File: src/rtl/noc_router_pkg.sv
// Port encoding and dimension-ordered XY route computation shared by the
// credit-based mesh router and its testbench-visible port indices.
package noc_router_pkg;

    localparam int NUM_PORTS = 5;

    typedef enum logic [2:0] {
        P_N = 3'd0,
        P_S = 3'd1,
        P_E = 3'd2,
        P_W = 3'd3,
        P_L = 3'd4
    } port_e;

    // Coordinates arrive zero-extended to 16 bits so one function serves any COORD_W.
    function automatic port_e xy_route(input logic [15:0] dst_x, input logic [15:0] dst_y,
                                       input logic [15:0] x_id, input logic [15:0] y_id);
        port_e p;
        if (dst_x > x_id)      p = P_E;
        else if (dst_x < x_id) p = P_W;
        else if (dst_y > y_id) p = P_N;
        else if (dst_y < y_id) p = P_S;
        else                   p = P_L;
        return p;
    endfunction

endpackage

File: src/rtl/router_in_fifo.sv
// Per-input flit FIFO: a slot freed by a pop is reusable by a push on the
// same edge; a push that finds no room is dropped and flagged as overflow.
module router_in_fifo #(
    parameter int FLIT_W = 16,
    parameter int DEPTH  = 4
) (
    input  logic              clk,
    input  logic              rst,
    input  logic              push,
    input  logic              pop,
    input  logic [FLIT_W-1:0] wr_data,
    output logic [FLIT_W-1:0] head,
    output logic              full,
    output logic              empty,
    output logic              overflow
);

    localparam int AW = $clog2(DEPTH);
    localparam logic [AW:0] FULL_COUNT = (AW + 1)'(DEPTH);

    logic [FLIT_W-1:0] mem [DEPTH];
    logic [AW-1:0]     rd_ptr;
    logic [AW-1:0]     wr_ptr;
    logic [AW:0]       count;
    logic              do_push;
    logic              do_pop;

    assign full     = (count == FULL_COUNT);
    assign empty    = (count == '0);
    assign do_pop   = pop && !empty;
    assign do_push  = push && (!full || do_pop);
    assign overflow = push && !do_push;
    assign head     = mem[rd_ptr];

    always_ff @(posedge clk or posedge rst) begin
        if (rst) begin
            rd_ptr <= '0;
            wr_ptr <= '0;
            count  <= '0;
        end else begin
            if (do_push) wr_ptr <= wr_ptr + 1'b1;
            if (do_pop)  rd_ptr <= rd_ptr + 1'b1;
            if (do_push && !do_pop)      count <= count + 1'b1;
            else if (do_pop && !do_push) count <= count - 1'b1;
        end
    end

    always_ff @(posedge clk) begin
        if (do_push) mem[wr_ptr] <= wr_data;
    end

endmodule

File: src/rtl/noc_router_credit.sv
// 5-port XY mesh router for single-flit packets: input FIFOs, per-output
// round-robin arbitration and credit-based flow control.
module noc_router_credit
    import noc_router_pkg::*;
#(
    parameter int FLIT_W  = 16,
    parameter int DEPTH   = 4,
    parameter int COORD_W = 3,
    parameter int X_ID    = 0,
    parameter int Y_ID    = 0
) (
    input  logic                 clk,
    input  logic                 rst,
    input  logic [FLIT_W-1:0]    data_i  [NUM_PORTS],
    input  logic [NUM_PORTS-1:0] valid_i,
    input  logic [NUM_PORTS-1:0] incr_i,
    output logic [FLIT_W-1:0]    data_o  [NUM_PORTS],
    output logic [NUM_PORTS-1:0] valid_o,
    output logic [NUM_PORTS-1:0] incr_o,
    output logic [NUM_PORTS-1:0] err_o
);

    localparam int CW = $clog2(DEPTH + 1);
    localparam logic [CW-1:0] CREDIT_MAX = CW'(DEPTH);
    localparam logic [15:0]   X_POS = 16'(X_ID);
    localparam logic [15:0]   Y_POS = 16'(Y_ID);

    logic [FLIT_W-1:0]    head [NUM_PORTS];
    logic [NUM_PORTS-1:0] empty;
    logic [NUM_PORTS-1:0] full_unused;
    logic [NUM_PORTS-1:0] overflow;
    logic [NUM_PORTS-1:0] pop;
    port_e                route [NUM_PORTS];
    logic [NUM_PORTS-1:0] req [NUM_PORTS];
    logic [NUM_PORTS-1:0] grant;
    logic [2:0]           winner [NUM_PORTS];
    logic [2:0]           ptr [NUM_PORTS];
    logic [CW-1:0]        credit [NUM_PORTS];

    genvar g;
    generate
        for (g = 0; g < NUM_PORTS; g++) begin : g_in
            router_in_fifo #(
                .FLIT_W(FLIT_W),
                .DEPTH (DEPTH)
            ) u_fifo (
                .clk     (clk),
                .rst     (rst),
                .push    (valid_i[g]),
                .pop     (pop[g]),
                .wr_data (data_i[g]),
                .head    (head[g]),
                .full    (full_unused[g]),
                .empty   (empty[g]),
                .overflow(overflow[g])
            );

            assign route[g] = xy_route(16'(head[g][FLIT_W-1 -: COORD_W]),
                                       16'(head[g][FLIT_W-COORD_W-1 -: COORD_W]),
                                       X_POS, Y_POS);
        end
    endgenerate

    always_comb begin
        for (int o = 0; o < NUM_PORTS; o++) begin
            req[o] = '0;
            for (int p = 0; p < NUM_PORTS; p++) begin
                req[o][p] = !empty[p] && (int'(route[p]) == o);
            end
        end
    end

    always_comb begin
        logic [2:0] idx;
        idx   = '0;
        grant = '0;
        pop   = '0;
        for (int o = 0; o < NUM_PORTS; o++) begin
            winner[o] = '0;
            // Scanning downward lets the requester nearest at/after ptr overwrite farther ones.
            for (int k = NUM_PORTS - 1; k >= 0; k--) begin
                idx = 3'((int'(ptr[o]) + k) % NUM_PORTS);
                if (req[o][idx] && credit[o] != '0) begin
                    grant[o]  = 1'b1;
                    winner[o] = idx;
                end
            end
            if (grant[o]) pop[winner[o]] = 1'b1;
        end
    end

    // Output stage: granted flits, credit returns, pointers and credit counters.
    always_ff @(posedge clk or posedge rst) begin
        if (rst) begin
            valid_o <= '0;
            incr_o  <= '0;
            err_o   <= '0;
            for (int o = 0; o < NUM_PORTS; o++) begin
                data_o[o] <= '0;
                ptr[o]    <= '0;
                credit[o] <= CREDIT_MAX;
            end
        end else begin
            valid_o <= grant;
            incr_o  <= pop;
            err_o   <= err_o | overflow;
            for (int o = 0; o < NUM_PORTS; o++) begin
                if (grant[o]) begin
                    data_o[o] <= head[winner[o]];
                    ptr[o]    <= (winner[o] == 3'(NUM_PORTS - 1)) ? 3'd0 : winner[o] + 3'd1;
                end
                if (grant[o] && !incr_i[o]) begin
                    credit[o] <= credit[o] - 1'b1;
                end else if (incr_i[o] && !grant[o] && credit[o] != CREDIT_MAX) begin
                    credit[o] <= credit[o] + 1'b1;
                end
            end
        end
    end

endmodule

File: config.mk
export PLATFORM = asap7
export DESIGN_NAME = noc_router_credit
export DESIGN_NICKNAME = d
export VERILOG_FILES = /design/src/rtl/noc_router_pkg.sv /design/src/rtl/router_in_fifo.sv /design/src/rtl/noc_router_credit.sv
export SDC_FILE = /design/constraint.sdc
export NUM_CORES = 1
export LEC_CHECK = 0
export BUFFER_PORTS_ARGS = -buffer_cell BUFx3_ASAP7_75t_R
export CORE_UTILIZATION = 60
export CORNER = BC
export CTS_CLUSTER_DIAMETER = 25
export DETAILED_ROUTE_END_ITERATION = 8
export HOLD_SLACK_MARGIN = 15.0
export PLACE_DENSITY = 0.77
export SETUP_SLACK_MARGIN = 5.0
export SLEW_MARGIN = 20
export SYNTH_ARGS = -nofsm -noshare
export SYNTH_HDL_FRONTEND = slang
export SYNTH_SLANG_ARGS = --single-unit
File: constraint.sdc
# times in ps, capacitances in fF
create_clock -name clk -period 540 [get_ports clk]
set_input_delay 27 -clock clk [delete_from_list [all_inputs] [get_ports clk]]
set_output_delay 27 -clock clk [all_outputs]
set_load 1 [all_outputs]
==> results.sh, run 1 <==
export IMPL_outcome="finished, final reports clean"
export IMPL_fp_dieH_um=26.66
export IMPL_setup_violations=0
export IMPL_clock_path_buffers=3
export IMPL_cpLargestDelayFamily="compound AO/OA/AOI/OAI gates"
export IMPL_grt_pass1_wl_um=13290
export IMPL_clkSlewWorstSetupHoldPaths_ps=16
export IMPL_area_growth_pct=16.17
export IMPL_h_tree_depth=1
export IMPL_wl_m2_um=2993
export IMPL_dieArea_sq_um=711.0
export IMPL_layout_drive_gt1_share_pct=44.51
export IMPL_period_needed_ps=525.7
export IMPL_overflow=0
export IMPL_crit_path_max_incr_delay_ps=62
export IMPL_grt_use_total_pct=14.28
export IMPL_crit_arrival_ps=592
export IMPL_cp_start_kind="register"
export IMPL_route_m4_wl_um=1041
export IMPL_worstMarginPinSlew_ps=120.9
export IMPL_vias=28390
export IMPL_ys_seq_elements=434
export IMPL_cts_made_buffers=23
export IMPL_required_ps=606
export IMPL_ys_types=53
export IMPL_cts_root_buffer="BUFx8"
export IMPL_fill_cells=3003
export IMPL_place_hpwl_um=5950
export IMPL_cts_sinks=434
export IMPL_crit_fanout=33
export IMPL_dr_wl_m3_um=4339
export IMPL_ff_latch_area_sq_um=136.5
export IMPL_drc=0
export IMPL_cts_tree="built"
export IMPL_ios=187
export IMPL_ys_warn_count=1
export IMPL_grt_pass1_vias=26162
export IMPL_critical_path_class="register to register"
export IMPL_ys_seq_area_share_pct=37.40
export IMPL_grt_max_degree=52
export IMPL_relSlewSlack_pct=62.22
export IMPL_diodes=0
export IMPL_port_buffers=150
export IMPL_slowest_stage="DFFASRHQNx1"
export IMPL_synthCells=2866
export IMPL_avgSynthCellArea_sq_um=0.1274
export IMPL_grt_setup_unrepaired="false"
export IMPL_core_sq_um=605.0
export IMPL_place_congestion=0.6593
export IMPL_drt_first_pass_iters=4
export IMPL_drtIter0Drc=688
export IMPL_finClkSkew_ps=9.174
export IMPL_timing_final_crit_share_pct=97.35
export IMPL_start_util_pct=60.33
export IMPL_hold_class="input port to asynchronous set/reset pin"
export IMPL_die_x_um=26.66
export IMPL_antenna_left=0
export IMPL_clock_fmax_mhz=1902
export IMPL_max_cap_violations=0
export IMPL_routed_via_density=7.640
export IMPL_path_buf_inv=4
export IMPL_drv_slew=0
export IMPL_syn_cell_area_sq_um=365.0
export IMPL_endpoint_kind="register"
export IMPL_hold_viol=0
export IMPL_nets=3610
export IMPL_multi_input_area_sq_um=200.3
export IMPL_routed_wl_um=8632
export IMPL_rows=91
export IMPL_setup_tns_ps=0
export IMPL_insertion_delay_ps=75
export IMPL_crit_chain="BUFx6f -> NAND2x1 -> OA211x2 -> OR4x1 -> OR4x1 -> NOR2x1 -> OA211x2 -> NOR2x1 -> OA221x2 -> OA21x2 -> AO32x2 -> AO211x2 -> BUFx4f -> AND3x1 -> BUFx2 -> AO21x1 -> BUFx2"
export IMPL_wire_per_inst_um=2.323
==> registers in the layout, summed over array words and instances (netlist names) <==
signal / cells
g_in.u_fifo.mem: 320
data_o: 48
g_in.u_fifo.count: 15
g_in.u_fifo.rd_ptr: 10
g_in.u_fifo.wr_ptr: 10
credit: 9
ptr: 9
err_o: 5
incr_o: 5
valid_o: 3
==> final cells by class <==
class,count,share of cell area (%)
clock buffer,32,1.994
clock inverter,9,0.3129
inverter,259,2.727
multi-input combinational,1962,47.23
sequential,434,32.20
tap,182,1.252
tie,148,1.527
timing repair buffer,690,12.77
==> kinds of logic after synthesis <==
group	share of synthesized area (%)
AOI/OAI and AO/OA	28.27
xor gates and xnor gates	2.153
buffers and inverters	7.729
DFF	37.40
other	0.02397
and+or+nand+nor	24.42
==> worst paths after layout <==
path | start | end | slack [ps] | cells after the start
setup / recovery | g_in[4].u_fifo.rd_ptr[0]$_DFFE_PP0P_ | g_in[0].u_fifo.mem[1][2]$_DFFE_PP_ | 14 | 17
hold / removal | rst | g_in[4].u_fifo.rd_ptr[0]$_DFFE_PP0P_ | 18 | 6
setup reg to reg | g_in[4].u_fifo.rd_ptr[0]$_DFFE_PP0P_ | g_in[0].u_fifo.mem[1][2]$_DFFE_PP_ | 14 | 17
hold reg to reg | err_o[4]$_DFF_PP0_ | err_o[4]$_DFF_PP0_ | 38 | 1
max in group asynchronous | rst | data_o[15]$_DFFE_PP0P_ | 414 | 7
min in group clk | data_i[79] | g_in[0].u_fifo.mem[1][15]$_DFFE_PP_ | 19 | 6
==> worst reg2reg max path, stage by stage (launching register included) <==
cell and delay, ps:
DFFASRHQNx1 62, BUFx6f 29, NAND2x1 15, OA211x2 29
OR4x1 31, OR4x1 44, NOR2x1 27, OA211x2 26
NOR2x1 11, OA221x2 31, OA21x2 32, AO32x2 40
AO211x2 35, BUFx4f 33, AND3x1 27, BUFx2 14
AO21x1 16, BUFx2 14
==> placed cells by master (no fill, tap or decap), drive strengths merged, types with 114 or more instances in the layout <==
cell,count
BUF,722
NAND2,347
OA21,322
DFFHQN,320
INV,266
AO21,253
AND2,193
OA211,126
DFFASRHQN,114
TIEHI,114
==> per-stage QoR <==
step / utilization [%] / worst slack (ps) / cell area (sq um) / cells / hold slack, ps
floorplan: - / 98.52 / 371.4 / 3012 / 30.58
global placement: 62.64 / 30.21 / 379.0 / 3194 / 37.35
detailed placement: 62.64 / 27.82 / 379.0 / 3194 / 37.45
CTS: 69.99 / 17.10 / 423.4 / 3711 / 15.22
global route: 70.09 / 6.067 / 424.0 / 3716 / 15.36
finish: 70.09 / 14.31 / 424.0 / 3716 / 18.45
==> repair_timing <==
action,in CTS,in global routing
endpoints found under the hold margin,419,1
setup buffers,0,4
hold buffers,476,1
gates resized for setup,0,8
endpoints found under the setup margin,0,34
==> synth_stat cells, drive strengths merged <==
cell	number	area share, %
OR3	101	2.4
OAI21	25	0.80
AND3	109	2.7
TIELO	1	0.012
AO211	22	1.4
AND5	6	0.19
AO31	6	0.38
OA222	1	0.048
AOI221	5	0.28
AND2	193	4.7
AND4	17	0.48
OAI22	16	0.64
OA211	126	4.0
DFFHQN	320	26
XNOR2	47	2.1
AO22	33	1.2
TIEHI	1	0.012
OR4	18	0.51
AOI22	3	0.12
AOI211	27	1.3
NOR2	112	2.7
NOR3	5	0.22
OA22	8	0.32
INV	259	3.1
AO221	24	0.96
OA21	322	9.0
NAND3	8	0.35
AO32	15	0.48
OR5	3	0.096
XOR2	2	0.088
NAND2	347	8.3
AO21	253	6.1
DFFASRHQN	114	12
OA31	3	0.18
OR2	75	1.8
BUF	209	4.6
AOI21	28	0.89
OA221	2	0.13
==> layer usage <==
layer  share of wire, %  vias up  GRT usage [%]
M7                    0        -              0
M6                0.023        0              0
M5                  3.0        2          2.751
M4                   12      228          3.338
M3                   50     1931          30.65
M2                   35    15353          32.66
M1                    -    10876              -
Power of run 1 is not shown: default switching activity piles up to over one toggle a cycle in this logic, so the estimate is an artifact.
==> run 2, diff against run 1 <==
- SYNTH_HIERARCHICAL: unset -> 1
- SYNTH_MINIMUM_KEEP_SIZE: unset -> 0
==> results.sh, run 2 <==
export IMPL_outcome="finished, violations left"
export IMPL_violations="setup timing"
export IMPL_clock_fmax_mhz=1845
export IMPL_cts_root_buffer="BUFx8"
export IMPL_start_util_pct=60.63
export IMPL_hold_depth=6
export IMPL_synthFlopType="DFFHQNx1"
export IMPL_drt_first_pass_iters=4
export IMPL_area_growth_pct=18.18
export IMPL_yosysMostFrequentCell="NAND2x1"
export IMPL_wire_per_inst_um=2.367
export IMPL_final_common_cell="BUFx2"
export IMPL_h_tree_depth=1
export IMPL_grt_use_total_pct=14.69
export IMPL_layout_drive_gt1_share_pct=44.83
export IMPL_fill_cells=2877
export IMPL_avgSynthCellArea_sq_um=0.1276
export IMPL_path_buf_inv=4
export IMPL_drc=0
export IMPL_post_route_util_pct=71.65
export IMPL_crit_arrival_ps=611
export IMPL_grt_setup_unrepaired="true"
export IMPL_multi_input_area_sq_um=198.7
export IMPL_cts_made_buffers=24
export IMPL_worstMarginPinSlew_ps=223.7
export IMPL_clkSlewWorstSetupHoldPaths_ps=15
export IMPL_route_m4_wl_um=1198
export IMPL_rows=91
export IMPL_drtIter0Drc=913
export IMPL_timing_final_crit_share_pct=100.4
export IMPL_clock_path_buffers=3
export IMPL_reg_largest_list="g_in.u_fifo/mem x320, data_o x48, g_in.u_fifo/count x15"
export IMPL_vias=29668
export IMPL_wl_m2_um=2953
export IMPL_crit_path_max_incr_delay_ps=51
export IMPL_critical_path_class="register to register"
export IMPL_cts_tree="built"
export IMPL_max_cap_violations=0
export IMPL_overflow=0
export IMPL_ys_seq_area_share_pct=37.14
export IMPL_yosys_top_cells_area="DFFHQNx1, DFFASRHQNx1, OA21x2"
export IMPL_die_x_um=26.75
export IMPL_synth_top_area_cell="DFFHQNx1"
export IMPL_finClkSkew_ps=10.23
export IMPL_place_congestion=0.5908
export IMPL_ys_warn_count=37
export IMPL_crit_fanout=16
export IMPL_top_register="g_in.u_fifo/mem"
export IMPL_synth_common_cells="NAND2x1, DFFHQNx1, OA21x2, INVx1, AO21x1"
export IMPL_grt_pass1_vias=26956
export IMPL_dp_slack_ps=-4.424
export IMPL_synthCells=2881
export IMPL_path_depth=22
export IMPL_drv_slew=0
export IMPL_cpLargestDelayFamily="simple AND/OR/NAND/NOR gates"
export IMPL_largest_register_ffs=320
export IMPL_diodes=0
export IMPL_hold_class="input port to register"
export IMPL_slowest_stage="DFFASRHQNx1"
export IMPL_setup_tns_ps=-2.524
export IMPL_ys_seq_elements=434
export IMPL_ys_async_sr_fraction_pct=26.27
export IMPL_setup_violations=2
export IMPL_grt_pass1_wl_um=13730
export IMPL_antenna_left=0
export IMPL_ios=187
export IMPL_dr_wl_m3_um=4628
export IMPL_syn_cell_area_sq_um=367.6
export IMPL_grt_max_degree=45
export IMPL_yosysTopAreaCellShare_pct=25.38
export IMPL_hold_viol=0
export IMPL_endpoint_kind="register"
export IMPL_fp_dieH_um=26.75
export IMPL_nets=3706
export IMPL_setup_ws_ps=-1.917
export IMPL_routed_wl_um=9021
export IMPL_cp_start_kind="register"
export IMPL_period_needed_ps=541.9
export IMPL_routed_via_density=7.785
export IMPL_required_ps=609
export IMPL_ff2ff_path_depth=22
export IMPL_place_hpwl_um=6177
export IMPL_core_sq_um=606.3
export IMPL_insertion_delay_ps=78
export IMPL_crit_chain="BUFx6f -> BUFx6f -> NAND2x1 -> OA211x2 -> AO21x1 -> OR4x1 -> OR2x2 -> AO221x1 -> NAND3x1 -> OR3x1 -> OA211x2 -> OR2x6 -> INVx3 -> OR3x2 -> NOR2x2 -> AO21x1 -> NOR2x1 -> FAx1 -> INVx1 -> OR3x1 -> AO33x2 -> AO21x1"
export IMPL_port_buffers=150
export IMPL_topRoutingLayerUsed="M6"
export IMPL_ys_types=56
export IMPL_final_cell_mix="BUFx2, NAND2x1, DFFHQNx1"
export IMPL_relSlewSlack_pct=30.10
export IMPL_cts_sinks=434
export IMPL_cpMostUsedCell="AO21x1"
export IMPL_dieArea_sq_um=715.7
export IMPL_ff_latch_area_sq_um=136.5
-- run 2: path summary, 6_finish.rpt --
check                                                startpoint                              endpoint  slack [ps]
setup / recovery           g_in[1].u_fifo/rd_ptr[0]$_DFFE_PP0P_   g_in[3].u_fifo/count[2]$_DFFE_PP0P_          -2
hold / removal                                       data_i[67]    g_in[0].u_fifo/mem[2][3]$_DFFE_PP_          17
setup reg to reg           g_in[1].u_fifo/rd_ptr[0]$_DFFE_PP0P_   g_in[3].u_fifo/count[2]$_DFFE_PP0P_          -2
hold reg to reg              g_in[1].u_fifo/mem[0][4]$_DFFE_PP_    g_in[1].u_fifo/mem[0][4]$_DFFE_PP_          45
max in group asynchronous                                   rst                 data_o[6]$_DFFE_PP0P_         370
min in group asynchronous                                   rst  g_in[2].u_fifo/wr_ptr[1]$_DFFE_PP0P_          26
-- run 2: what timing repair did --
item                                    4_1_cts  5_1_grt
hold endpoints to repair                    414        2
setup buffers                                11       24
hold buffers                                474        1
endpoints found under the setup margin       27       88
cloned                                        2        3
pin swaps                                     9       31
resized for setup                             7       25
-- run 2: routing by layer --
| layer | track usage (%) | vias up |
|---|---|---|
| M7 | 0 | - |
| M6 | 0 | 0 |
| M5 | 2.484 | 6 |
| M4 | 3.750 | 226 |
| M3 | 32.03 | 2212 |
| M2 | 32.91 | 16058 |
| M1 | - | 11166 |
-- run 2: kinds of logic after synthesis --
group / synth area share, %
AOI/OAI and AO/OA: 29.34
adders and majority gates: 0.1666
xor gates and xnor gates: 1.928
and+or+nand+nor: 22.31
DFF: 37.14
other: 0.08329
buffers and inverters: 9.031
-- run 2: area by class of cell --
cell class	instances	share of cell area [%]
tie cells	148	1.490
clock inverters	10	0.3289
clock buffers	34	2.071
repair buffers	784	14.58
multi-input cells	1913	45.73
well taps	182	1.222
inverters	306	3.148
flip-flops and latches	434	31.43
-- run 2: stage by stage --
step                hold slack, ps  std cells  area (sq um)
finish                       17.37       3811         434.4
global route                 15.50       3811         434.4
CTS                          15.00       3783         430.8
detailed placement           44.53       3252         384.4
global placement             44.09       3252         384.4
floorplan                    24.44       3022         375.1
-- run 2: tightest hold or removal path, stage by stage --
cell	delay [ps]
BUFx2	10
BUFx2	12
BUFx2	12
BUFx3	11
BUFx2	15
AO21x2	17
Power of run 2 is left out for the same reason.
